--- src/rtl/lock_alarm_ctrl_pkg.sv ---
`default_nettype none
// ============================================================================
// Module   : lock_pkg (package)
// Purpose  : Shared types and helpers for the lock alarm controller: the
//            controller state encoding, the failure-counter width and the
//            functions that turn the frequency/duration parameters into
//            clock-cycle counts and counter widths.
// Ports    : none (package)
// Revision : 1.0 - initial release
// ============================================================================
package lock_pkg;

    // Width of the consecutive-failure counter (MAX_FAIL is limited to 1..7).
    localparam int FAIL_W = 3;

    typedef enum logic [1:0] {
        ST_IDLE    = 2'd0,
        ST_ALARM   = 2'd1,
        ST_LOCKOUT = 2'd2,
        ST_CHIRP   = 2'd3
    } state_t;

    // Cycles per buzzer half-period.
    function automatic int half_cycles(input int clk_hz, input int buzz_hz);
        return clk_hz / (2 * buzz_hz);
    endfunction

    // Cycles the buzzer sounds after a single failed attempt.
    function automatic int alarm_cycles(input int clk_hz, input int alarm_ms);
        return (clk_hz / 1000) * alarm_ms;
    endfunction

    // Cycles per second of lockout.
    function automatic int sec_cycles(input int clk_hz);
        return clk_hz;
    endfunction

    // Cycles of the confirmation chirp (100 ms).
    function automatic int chirp_cycles(input int clk_hz);
        return clk_hz / 10;
    endfunction

    // Bits needed for a counter running 0..n-1 (never less than one bit).
    function automatic int cnt_width(input int n);
        return (n > 1) ? $clog2(n) : 1;
    endfunction

endpackage
`default_nettype wire

--- src/rtl/lock_alarm_ctrl_if.sv ---
`default_nettype none
// ============================================================================
// Module   : lock_alarm_ctrl_if
// Purpose  : Groups the comparator-facing levels and the alarm outputs of the
//            lock alarm controller.
// Signals  : open_i   - comparator open level (async to clk)
//            alarm_i  - comparator alarm level (async to clk)
//            buzzer   - buzzer square-wave drive, active-high
//            lockout  - active-high, gates the upstream enable key
//            led_lock - lockout LED, active-low
//            fail_cnt - consecutive-failure count
// Modports : master - comparator/board side (drives open_i, alarm_i)
//            slave  - controller side (drives the outputs)
// Revision : 1.0 - initial release
// ============================================================================
interface lock_alarm_ctrl_if;

    logic                         open_i;
    logic                         alarm_i;
    logic                         buzzer;
    logic                         lockout;
    logic                         led_lock;
    logic [lock_pkg::FAIL_W-1:0]  fail_cnt;

    modport master (
        output open_i,
        output alarm_i,
        input  buzzer,
        input  lockout,
        input  led_lock,
        input  fail_cnt
    );

    modport slave (
        input  open_i,
        input  alarm_i,
        output buzzer,
        output lockout,
        output led_lock,
        output fail_cnt
    );

endinterface
`default_nettype wire

--- src/rtl/lock_alarm_ctrl_sync_edge.sv ---
`default_nettype none
// ============================================================================
// Module   : lock_sync_edge
// Purpose  : Two-flop synchronizer followed by a rising-edge detector. An
//            input edge yields a one-cycle pulse visible after the second
//            clock edge, so the consumer acts on the third edge.
// Ports    : clk     - system clock
//            rst_n   - asynchronous active-low reset
//            d_i     - asynchronous level input
//            pulse_o - one-cycle pulse on a synchronized rising edge
// Revision : 1.0 - initial release
// ============================================================================
module lock_sync_edge (
    input  wire  clk,
    input  wire  rst_n,
    input  wire  d_i,
    output logic pulse_o
);

    logic sync1_q;
    logic sync2_q;
    logic prev_q;

    // prev_q clears with the synchronizer so a level held high across reset
    // release is still seen as a fresh edge.
    always_ff @(posedge clk or negedge rst_n) begin
        if (!rst_n) begin
            sync1_q <= 1'b0;
            sync2_q <= 1'b0;
            prev_q  <= 1'b0;
        end else begin
            sync1_q <= d_i;
            sync2_q <= sync1_q;
            prev_q  <= sync2_q;
        end
    end

    assign pulse_o = sync2_q & ~prev_q;

endmodule
`default_nettype wire

--- src/rtl/lock_alarm_ctrl.sv ---
`default_nettype none
// ============================================================================
// Module   : lock_alarm_ctrl
// Purpose  : Downstream stage of the 4-bit coded lock comparator. Counts
//            consecutive failed attempts, sounds a timed buzzer after each
//            failure and, after MAX_FAIL failures, holds a timed lockout that
//            gates the upstream enable key.
// Ports    : clk   - system clock
//            rst_n - asynchronous active-low reset
//            bus   - lock_alarm_ctrl_if.slave (open_i, alarm_i in;
//                    buzzer, lockout, led_lock, fail_cnt out)
// Options  : BEEP_ON_OPEN_EN - when defined, an accepted open produces a
//            100 ms double-frequency chirp (CHIRP state).
// Revision : 1.0 - initial release
// ============================================================================
module lock_alarm_ctrl
    import lock_pkg::*;
#(
    parameter int CLK_HZ    = 12000000,
    parameter int BUZZ_HZ   = 2000,
    parameter int ALARM_MS  = 1000,
    parameter int MAX_FAIL  = 3,
    parameter int LOCKOUT_S = 10
) (
    input  wire               clk,
    input  wire               rst_n,
    lock_alarm_ctrl_if.slave  bus
);

    // ------------------------------------------------------------------
    // Cycle counts and counter widths
    // ------------------------------------------------------------------
    localparam int c_half_cyc  = half_cycles(CLK_HZ, BUZZ_HZ);
    localparam int c_alarm_cyc = alarm_cycles(CLK_HZ, ALARM_MS);
    localparam int c_sec_cyc   = sec_cycles(CLK_HZ);
`ifdef BEEP_ON_OPEN_EN
    localparam int c_chirp_half = (c_half_cyc / 2 > 0) ? c_half_cyc / 2 : 1;
    localparam int c_chirp_cyc  = chirp_cycles(CLK_HZ);
    localparam int c_tmr_max    = (c_chirp_cyc > c_alarm_cyc) ? c_chirp_cyc : c_alarm_cyc;
`else
    localparam int c_tmr_max    = c_alarm_cyc;
`endif

    localparam int c_tone_w = cnt_width(c_half_cyc);
    localparam int c_tmr_w  = cnt_width(c_tmr_max);
    localparam int c_sec_w  = cnt_width(c_sec_cyc);
    localparam int c_snum_w = cnt_width(LOCKOUT_S);

    localparam logic [c_tone_w-1:0] c_half_last  = c_tone_w'(c_half_cyc - 1);
    localparam logic [c_tmr_w-1:0]  c_alarm_last = c_tmr_w'(c_alarm_cyc - 1);
    localparam logic [c_sec_w-1:0]  c_sec_last   = c_sec_w'(c_sec_cyc - 1);
    localparam logic [c_sec_w-1:0]  c_sec_mid    = c_sec_w'(c_sec_cyc / 2);
    localparam logic [c_snum_w-1:0] c_lock_last  = c_snum_w'(LOCKOUT_S - 1);
    localparam logic [FAIL_W-1:0]   c_max_fail   = FAIL_W'(MAX_FAIL);
`ifdef BEEP_ON_OPEN_EN
    localparam logic [c_tone_w-1:0] c_chirp_last     = c_tone_w'(c_chirp_half - 1);
    localparam logic [c_tmr_w-1:0]  c_chirp_tmr_last = c_tmr_w'(c_chirp_cyc - 1);
`endif

    // ------------------------------------------------------------------
    // Input conditioning
    // ------------------------------------------------------------------
    logic open_p;
    logic alarm_p;

    lock_sync_edge u_sync_open (
        .clk     (clk),
        .rst_n   (rst_n),
        .d_i     (bus.open_i),
        .pulse_o (open_p)
    );

    lock_sync_edge u_sync_alarm (
        .clk     (clk),
        .rst_n   (rst_n),
        .d_i     (bus.alarm_i),
        .pulse_o (alarm_p)
    );

    // ------------------------------------------------------------------
    // State
    // ------------------------------------------------------------------
    state_t                state_q,    state_d;
    logic [FAIL_W-1:0]     fail_q,     fail_d;
    logic [c_tone_w-1:0]   tone_cnt_q, tone_cnt_d;
    logic                  tone_q,     tone_d;
    logic [c_tmr_w-1:0]    tmr_q,      tmr_d;
    logic [c_sec_w-1:0]    sec_cnt_q,  sec_cnt_d;
    logic [c_snum_w-1:0]   sec_num_q,  sec_num_d;
    logic                  buzzer_q,   buzzer_d;

    logic [FAIL_W-1:0]     fail_inc;
    logic                  fail_hit;
    logic [c_tone_w-1:0]   tone_last;
    logic                  enter_alarm;
    logic                  enter_lock;
    logic                  enter_idle;
`ifdef BEEP_ON_OPEN_EN
    logic                  enter_chirp;
`endif

    assign fail_inc = fail_q + FAIL_W'(1);
    assign fail_hit = (fail_inc >= c_max_fail);

    // The chirp runs the shared tone divider at twice the normal rate.
`ifdef BEEP_ON_OPEN_EN
    assign tone_last = (state_q == ST_CHIRP) ? c_chirp_last : c_half_last;
`else
    assign tone_last = c_half_last;
`endif

    always_ff @(posedge clk or negedge rst_n) begin
        if (!rst_n) begin
            state_q    <= ST_IDLE;
            fail_q     <= '0;
            tone_cnt_q <= '0;
            tone_q     <= 1'b0;
            tmr_q      <= '0;
            sec_cnt_q  <= '0;
            sec_num_q  <= '0;
            buzzer_q   <= 1'b0;
        end else begin
            state_q    <= state_d;
            fail_q     <= fail_d;
            tone_cnt_q <= tone_cnt_d;
            tone_q     <= tone_d;
            tmr_q      <= tmr_d;
            sec_cnt_q  <= sec_cnt_d;
            sec_num_q  <= sec_num_d;
            buzzer_q   <= buzzer_d;
        end
    end

    always_comb begin
        state_d     = state_q;
        fail_d      = fail_q;
        tmr_d       = tmr_q;
        sec_cnt_d   = sec_cnt_q;
        sec_num_d   = sec_num_q;
        buzzer_d    = 1'b0;
        enter_alarm = 1'b0;
        enter_lock  = 1'b0;
        enter_idle  = 1'b0;
`ifdef BEEP_ON_OPEN_EN
        enter_chirp = 1'b0;
`endif

        // Free-running tone divider; IDLE and state entries override it.
        if (tone_cnt_q == tone_last) begin
            tone_cnt_d = '0;
            tone_d     = ~tone_q;
        end else begin
            tone_cnt_d = tone_cnt_q + c_tone_w'(1);
            tone_d     = tone_q;
        end

        case (state_q)
            ST_IDLE: begin
                tone_cnt_d = '0;
                tone_d     = 1'b0;
                // alarm_p has priority over a coincident open_p.
                if (alarm_p) begin
                    fail_d = fail_inc;
                    if (fail_hit) enter_lock  = 1'b1;
                    else          enter_alarm = 1'b1;
                end else if (open_p) begin
                    fail_d = '0;
`ifdef BEEP_ON_OPEN_EN
                    enter_chirp = 1'b1;
`endif
                end
            end

            ST_ALARM: begin
                if (alarm_p) begin
                    // Re-alarm extends the buzz without restarting the tone.
                    fail_d = fail_inc;
                    if (fail_hit) enter_lock = 1'b1;
                    else          tmr_d      = '0;
                end else if (open_p) begin
                    fail_d = '0;
`ifdef BEEP_ON_OPEN_EN
                    enter_chirp = 1'b1;
`else
                    enter_idle  = 1'b1;
`endif
                end else if (tmr_q == c_alarm_last) begin
                    enter_idle = 1'b1;
                end else begin
                    tmr_d = tmr_q + c_tmr_w'(1);
                end
            end

            ST_LOCKOUT: begin
                // Comparator pulses are deliberately ignored here.
                if (sec_cnt_q == c_sec_last) begin
                    sec_cnt_d = '0;
                    if (sec_num_q == c_lock_last) begin
                        fail_d     = '0;
                        enter_idle = 1'b1;
                    end else begin
                        sec_num_d = sec_num_q + c_snum_w'(1);
                    end
                end else begin
                    sec_cnt_d = sec_cnt_q + c_sec_w'(1);
                end
            end

            ST_CHIRP: begin
`ifdef BEEP_ON_OPEN_EN
                if (alarm_p) begin
                    fail_d = fail_inc;
                    if (fail_hit) enter_lock  = 1'b1;
                    else          enter_alarm = 1'b1;
                end else if (tmr_q == c_chirp_tmr_last) begin
                    enter_idle = 1'b1;
                end else begin
                    tmr_d = tmr_q + c_tmr_w'(1);
                end
`else
                enter_idle = 1'b1;
`endif
            end

            default: enter_idle = 1'b1;
        endcase

        // Every state entry restarts the tone low.
        if (enter_alarm) begin
            state_d    = ST_ALARM;
            tmr_d      = '0;
            tone_cnt_d = '0;
            tone_d     = 1'b0;
        end
        if (enter_lock) begin
            state_d    = ST_LOCKOUT;
            sec_cnt_d  = '0;
            sec_num_d  = '0;
            tone_cnt_d = '0;
            tone_d     = 1'b0;
        end
        if (enter_idle) begin
            state_d    = ST_IDLE;
            tone_cnt_d = '0;
            tone_d     = 1'b0;
        end
`ifdef BEEP_ON_OPEN_EN
        if (enter_chirp) begin
            state_d    = ST_CHIRP;
            tmr_d      = '0;
            tone_cnt_d = '0;
            tone_d     = 1'b0;
        end
`endif

        // Registered buzzer: lockout only sounds in the first half-second.
        case (state_d)
            ST_ALARM:   buzzer_d = tone_d;
            ST_CHIRP:   buzzer_d = tone_d;
            ST_LOCKOUT: buzzer_d = tone_d & (sec_cnt_d < c_sec_mid);
            default:    buzzer_d = 1'b0;
        endcase
    end

    // ------------------------------------------------------------------
    // Outputs
    // ------------------------------------------------------------------
    assign bus.buzzer   = buzzer_q;
    assign bus.lockout  = (state_q == ST_LOCKOUT);
    assign bus.led_lock = (state_q != ST_LOCKOUT);
    assign bus.fail_cnt = fail_q;

endmodule
`default_nettype wire

--- src/flat_wrapper.sv ---
// flat-port wrapper written by rule: the top's interface ports become plain ports
module lock_alarm_ctrl_flat import lock_pkg::*;
#(
    parameter int CLK_HZ    = 12000000,
    parameter int BUZZ_HZ   = 2000,
    parameter int ALARM_MS  = 1000,
    parameter int MAX_FAIL  = 3,
    parameter int LOCKOUT_S = 10
)
  (clk, rst_n, bus_open_i, bus_alarm_i, bus_buzzer, bus_lockout, bus_led_lock, bus_fail_cnt);
  lock_alarm_ctrl_if bus_i ();
  input  wire clk;
  input  wire rst_n;
  input wire logic [$bits(bus_i.open_i)-1:0] bus_open_i;
  input wire logic [$bits(bus_i.alarm_i)-1:0] bus_alarm_i;
  output wire logic [$bits(bus_i.buzzer)-1:0] bus_buzzer;
  output wire logic [$bits(bus_i.lockout)-1:0] bus_lockout;
  output wire logic [$bits(bus_i.led_lock)-1:0] bus_led_lock;
  output wire logic [$bits(bus_i.fail_cnt)-1:0] bus_fail_cnt;
  assign bus_i.open_i = bus_open_i;
  assign bus_i.alarm_i = bus_alarm_i;
  assign bus_buzzer = bus_i.buzzer;
  assign bus_lockout = bus_i.lockout;
  assign bus_led_lock = bus_i.led_lock;
  assign bus_fail_cnt = bus_i.fail_cnt;
  lock_alarm_ctrl #(.CLK_HZ(CLK_HZ), .BUZZ_HZ(BUZZ_HZ), .ALARM_MS(ALARM_MS), .MAX_FAIL(MAX_FAIL), .LOCKOUT_S(LOCKOUT_S)) u_core (.clk(clk), .rst_n(rst_n), .bus(bus_i));
endmodule
--- config.mk ---
export PLATFORM = ihp-sg13g2
export DESIGN_NAME = lock_alarm_ctrl_flat
export DESIGN_NICKNAME = d
export VERILOG_FILES = /design/src/rtl/lock_alarm_ctrl_pkg.sv /design/src/rtl/lock_alarm_ctrl_if.sv /design/src/rtl/lock_alarm_ctrl_sync_edge.sv /design/src/rtl/lock_alarm_ctrl.sv /design/src/flat_wrapper.sv
export SDC_FILE = /design/constraint.sdc
export NUM_CORES = 1
export LEC_CHECK = 0
export BUFFER_PORTS_ARGS = -buffer_cell sg13g2_buf_2
export CAP_MARGIN = 5
export CORE_MARGIN = 20
export CORE_UTILIZATION = 35
export CTS_BUF_LIST = sg13g2_buf_4
export DETAILED_ROUTE_END_ITERATION = 10
export GPL_TIMING_DRIVEN = 0
export PLACE_DENSITY_LB_ADDON = 0.3
export SYNTH_ARGS = -nofsm -noshare
export SYNTH_HDL_FRONTEND = slang
export SYNTH_SLANG_ARGS = --single-unit
--- constraint.sdc ---
create_clock -name clk -period 1.75 [get_ports clk]
set_input_delay 0.4375 -clock clk [delete_from_list [all_inputs] [get_ports clk]]
set_output_delay 0.4375 -clock clk [all_outputs]
set_load 0.01 [all_outputs]
== Yosys cells after proc, flatten, opt, wreduce, memory -nomap -nowiden ==
Cells that the tools add are included.
Widths: inputs -> output; s select.

* Bitwise gates (word level): 6
* Mux-type cells: 44
* Order comparisons: 2
* Add/subtract/negate cells: 5
* Equality and inequality tests: 18
* Reduce and logical (&&, ||, !) cells: 10

{| class="wikitable"
|+ Operators with widths
! kind !! count
|-
| $mux 24 || 9
|-
| $mux 12 || 5
|-
| $add 24x1->24 const B || 2
|-
| $eq 24x24->1 const B || 2
|-
| $lt 24x23->1 const B || 1
|-
| $mux 1 || 16
|-
| $mux 4 || 4
|-
| $add 12x1->12 const B || 1
|-
| $eq 12x12->1 const B || 1
|-
| $mux 3 || 4
|-
| $eq 2x2->1 const B || 4
|-
| $reduce_and 4->1 || 2
|-
| $reduce_bool 2->1 || 4
|-
| $mux 2 || 3
|-
| $ne 2x1->1 const B || 3
|-
| $ne 3x1->1 const B || 2
|-
| $ne 3x3->1 const B || 2
|-
| $pmux 3 s2 || 1
|-
| $add 4x1->4 const B || 1
|-
| $eq 2x1->1 const B || 2
|-
| $eq 4x4->1 const B || 1
|-
| $reduce_or 2->1 || 2
|-
| $add 3x1->3 const B || 1
|-
| $and 1x1->1 || 3
|-
| other kinds (7) || 9
|}

* Bits of input ports: 4
* Output and inout bits: 6
* Flip-flop bits (word level): 77

== Longest topological paths before layout ==
* Word-level depth: 11
* Gate-level depth with buffers: 12
* Mapped depth without buffers: 9

== By module ==
From an unflattened synthesis, not the netlist that was laid out.

* Cell total of the unflattened synthesis: 471
* Area, all modules: 7640.3 sq um

{| class="wikitable"
|+ Modules (own cells, without submodules)
! module !! area each (sq um) !! cells an instance !! instances
|-
| lock_alarm_ctrl || 7321.0 || 463 || 1
|-
| lock_sync_edge || 159.7 || 4 || 2
|}

== Worst setup path before layout ==
OpenSTA, ideal clock, no wires.

* Path type: flip-flop to flip-flop
* Start: register u_core.tmr_q[0]
* End: register u_core.tmr_q[19]
* Slack: 0.181 ns
* Buffers on the path: 2
* Arrival: 1.447 ns
* Clock period less this slack: 1.569 ns
* Setup time: 0.122 ns
* Stages on the path, launching flop included: 10
* Path through: dfrbpq_1 -> buf_16 -> nand4_1 -> nor2_2 -> and4_1 -> buf_8 -> nand3_1 -> nor3_2 -> nor2b_1 -> mux2_1

* Cells in the longest elaborated chain, start to end: 6

{| class="wikitable"
|+ RTL lines
! element !! RTL line !! source
|-
| from (decl) || lock_alarm_ctrl.sv:87 || <nowiki>logic [c_tmr_w-1:0] tmr_q, tmr_d;</nowiki>
|-
| from (signal assigned) || lock_alarm_ctrl.sv:127 || <nowiki>tmr_q <= tmr_d;</nowiki>
|-
| $add 24x1->24 || lock_alarm_ctrl.sv:190 || <nowiki>tmr_d = tmr_q + c_tmr_w'(1);</nowiki>
|-
| $mux 24 || lock_alarm_ctrl.sv:187 || <nowiki>end else if (tmr_q == c_alarm_last) begin</nowiki>
|-
| $mux 24 || lock_alarm_ctrl.sv:180 || <nowiki>end else if (open_p) begin</nowiki>
|-
| $mux 24 || lock_alarm_ctrl.sv:175 || <nowiki>if (alarm_p) begin</nowiki>
|-
| $mux 24 || lock_alarm_ctrl.sv:157 || <nowiki>case (state_q)</nowiki>
|-
| $mux 24 || lock_alarm_ctrl.sv:229 || <nowiki>if (enter_alarm) begin</nowiki>
|}

Parallel ways exist; a longest one is shown, timed or not. The select of a mux whose other input is x is not followed.
A chain may end at the register's enable or synchronous reset.

== Worst setup path in the final report ==
* Start: register u_core.state_q[0]
* End: register u_core.buzzer_q (netlist: u_core.bus.buzzer)

* Cells in the longest elaborated chain, start to end: 8

{| class="wikitable"
|+ RTL lines
! element !! RTL line !! source
|-
| from (decl) || lock_alarm_ctrl.sv:83 || <nowiki>state_t state_q, state_d;</nowiki>
|-
| from (signal assigned) || lock_alarm_ctrl.sv:123 || <nowiki>state_q <= state_d;</nowiki>
|-
| parallel branches: the longest is 7 deep, another holds $lt 24x23->1 || - ||
|-
| $pmux 1 s2 * || lock_alarm_ctrl.sv:257 || <nowiki>case (state_d)</nowiki>
|-
| via u_core.buzzer_d || lock_alarm_ctrl.sv:90 || <nowiki>logic buzzer_q, buzzer_d;</nowiki>
|-
| to (signal assigned) || lock_alarm_ctrl.sv:130 || <nowiki>buzzer_q <= buzzer_d;</nowiki>
|-
| to (decl) || lock_alarm_ctrl.sv:90 ||
|}

Mark *: on every way through the listed nets, which the timed path passes.

==> summary.md <==
| Metric | Value |
|---|---|
| Antenna cell count | 0 |
| Pint | 0.00323 W |
| IO Port Bufs | 9 |
| CTS Root Buffer Type | buf_4 |
| Die Width | 184 um |
| Vias in the first global route | 3148 |
| PD cells | 503 mW/mm^2 |
| Required time worst endpoint | 1.91 ns |
| Outcome | finished with violations |
| Global-route wire length before repair | 18.9 mm |
| Post-synth top area share | 0.521 |
| Yosys cell types | 32 |
| Fmax | 606 MHz |
| Routed Antenna Nets | 0 |
| Slowest stage delay, CP | 0.20 ns |
| Post-route DRC | 0 |
| Crit. End Element | register |
| Total die area | 0.0338 mm^2 |
| Worst setup path category | reg2reg |
| Clock buffer depth | 2 |
| N_taps | 0 |
| Pwr Total | 0.00409 W |
| Switch Pwr | 0.000858 W |
| Top-count cell post-synth | dfrbpq_1 |
| Largest net degree at the start of global routing | 17 |
| Grt total ovfl | 0 |
| Final HPWL DP | 8.32 mm |
| Share of layout cells above drive strength 1 | 0.128 |
| Core Region | 0.0201 mm^2 |
| Initial antenna violation count | 0 |
| Routed WL | 11.7 mm |
| Failing checks | max-fanout violations |
| Syn nets | 433 |
| Clock skew | 0.00740 ns |
| Via Count | 3127 |
| Max Used Layer | Metal4 |
| Sequential group share of total power | 0.651 |
| Synth Warn # | 1 |
| Clock share of power | 0.184 |
| Sequential share of the synthesized area | 0.521 |
| Sw frac | 0.210 |
| Max-cap violations | 0 |
| Critical Path Fanout Max | 6 |
| DR pass1 iterations | 4 |
| Period utilization | 0.943 |
| Gpl congestion | 0.472 |
| Wirelength per Cell | 23.1 um |
| Top FF cell, synth | dfrbpq_1 |
| Clock sinks | 77 |
| Clock latency on the worst-skew pair | 0.29 ns |
| Slew HR | 0.887 |
| Peak supply drop | 3.25 mV |
| Final setup TNS | 0 ns |
| WL Metal3 | 5.09 mm |
| CTS Hold Bufs | 0 |
| CTS clk-pin slew, worst paths | 0.04 ns |
| CTS Buf Count | 17 |
| Gr usage total | 0.0486 |
| Top post-synthesis cells by area | dfrbpq_1, nor2_1, xnor2_1 |
| #FFs+latches synth | 77 |
| WHS | 0.202 ns |
| Hold Violations, Final | 0 |
| I/O pin cnt | 10 |
| Row count | 37 |
| Synth-to-Final Area Change | 12.3% |
| Initial DRC count | 120 |
| RSZ-0062 raised after global routing | false |
| Final Max Slew Viols | 0 |
| Final Util | 0.405 |
| Initial core utilization | 0.361 |
| Max-fanout violation count | 1 |
| Critical-path cell list | nand2b_1 -> buf_2 -> buf_8 -> inv_4 -> buf_8 -> nand4_1 -> buf_2 -> nor3_2 -> nand3_1 -> xor2_1 -> o21ai_1 -> or2_1 -> o21ai_1 |
| Tmin final | 1.65 ns |
| LEAKAGE | 778 nW |
| Metal2 Wirelength | 6.44 mm |
| Slew @ Worst Pin | 0.283 ns |
| Final net count | 511 |
| Post-synth top area cell | dfrbpq_1 |
| Startpoint class of the critical path | register |
| Final Setup Violations | 0 |
| Metal4 Routed Length | 189 um |
| H-tree levels | 4 |
| Synthesized cell area | 0.00724 mm^2 |
| CP max-delay cell | nor3_2 |
| Top cells by count, synth | dfrbpq_1, nor2_1, nand2_1 |
| Syn Area/Cell | 16.9 um^2 |
| Syn Inst Count | 429 |
| Vias per std cell | 6.16 |
| Hold Path Class | reg2reg |
| CTS tree | done |
| Die height | 184 um |
| Comb power frac | 0.165 |
| WP data arrival | 1.81 ns |
## cell type report
| cell class | count | area [um^2] |
|---|---|---|
| timing repair buffer | 61 | 553 |
| inverter | 14 | 81.6 |
| clock inverter | 3 | 16.3 |
| multi-input combinational | 314 | 3190 |
| fill | 1260 | 11900 |
| buffer | 22 | 259 |
| clock buffer | 17 | 247 |
| sequential | 77 | 3780 |
## through the flow
stage	instance area, um^2	cells	setup slack [ns]
floorplan	7240	429	0.181
global placement	7320	438	-0.0407
detailed placement	7490	461	-0.263
CTS	7830	486	0.00155
global route	8130	508	0.000393
finish	8130	508	0.101
## cell families after synthesis
family	after synthesis	synth area share
AOI/OAI and AO/OA	58	0.0774
xor gates and xnor gates	44	0.0882
buffers and inverters	38	0.0449
DFF	77	0.521
muxes	7	0.0175
and+or+nand+nor	205	0.251
## power groups by stage
stage	logic, W	registers [W]	clock network (W)
2_1_floorplan	0.000363	0.00267	0
3_3_place_gp	0.000523	0.00268	0
3_5_place_dp	0.000563	0.00268	0
4_1_cts	0.000587	0.00265	0.000778
5_1_grt	0.000743	0.00267	0.000845
6_report	0.000674	0.00267	0.000752
## sequential cells by signal, indices dropped and copies added (netlist names)
| name | count |
|---|---|
| u_core.u_sync_alarm.sync1_q | 1 |
| u_core.u_sync_alarm.prev_q | 1 |
| u_core.bus.buzzer | 1 |
| u_core.u_sync_open.sync2_q | 1 |
| u_core.bus.fail_cnt | 3 |
| u_core.tone_q | 1 |
| u_core.u_sync_alarm.sync2_q | 1 |
| u_core.u_sync_open.sync1_q | 1 |
| u_core.u_sync_open.prev_q | 1 |
| u_core.tmr_q | 24 |
| u_core.sec_num_q | 4 |
| u_core.tone_cnt_q | 12 |
| u_core.sec_cnt_q | 24 |
| u_core.state_q | 2 |
## critical path, delay by kind of cell, from the launching register on
kind | cells | cell delay [ns]
AND/OR/NAND/NOR | 5 | 0.64
buffers and inverters | 5 | 0.41
flip-flops | 1 | 0.19
AO/OA/AOI/OAI | 2 | 0.15
XOR/XNOR | 1 | 0.13
## layer usage
layer   vias up  track usage
Metal5        -            0
Metal3       44       0.0787
Metal2     1416        0.121
Metal4        0            0
Metal1     1667            -
## placed cells by master, fill, tap and decap left out, types with 6 or more instances in the layout
master     n
mux2_1     7
nand4_1   13
nand2b_1  11
inv_1     16
buf_2     21
nand3_1   23
xnor2_1   23
and4_1     9
or2_1      9
o21ai_1   32
a21o_1     9
and2_1     7
buf_4     22
nand2_1   41
buf_1     50
a21oi_1   16
dfrbpq_1  73
nor3_1    10
buf_8      6
nor2_1    55
xor2_1    21
## final timing paths
check | start | endpoint | slack (ns) | cells after the start
worst max register to register | u_core.state_q[0] | u_core.bus.buzzer | 0.10 | 13
worst min-delay path | u_core.u_sync_open.sync1_q | u_core.u_sync_open.sync2_q | 0.20 | 0
worst min register to register | u_core.u_sync_open.sync1_q | u_core.u_sync_open.sync2_q | 0.20 | 0
worst max-delay path | u_core.state_q[0] | u_core.bus.buzzer | 0.10 | 13
min in group asynchronous | rst_n | u_core.tmr_q[12] | 0.46 | 2
max in group asynchronous | rst_n | u_core.tmr_q[19] | 0.55 | 5
## what timing repair did
| action | in CTS | in global routing |
|---|---|---|
| resized for setup | 12 | 19 |
| endpoints found under the setup margin | 33 | 41 |
| pin swaps | 3 | 11 |
| cloned | 0 | 0 |
| setup buffers | 5 | 25 |
No activity file was read; power rests on OpenSTA's default activity.
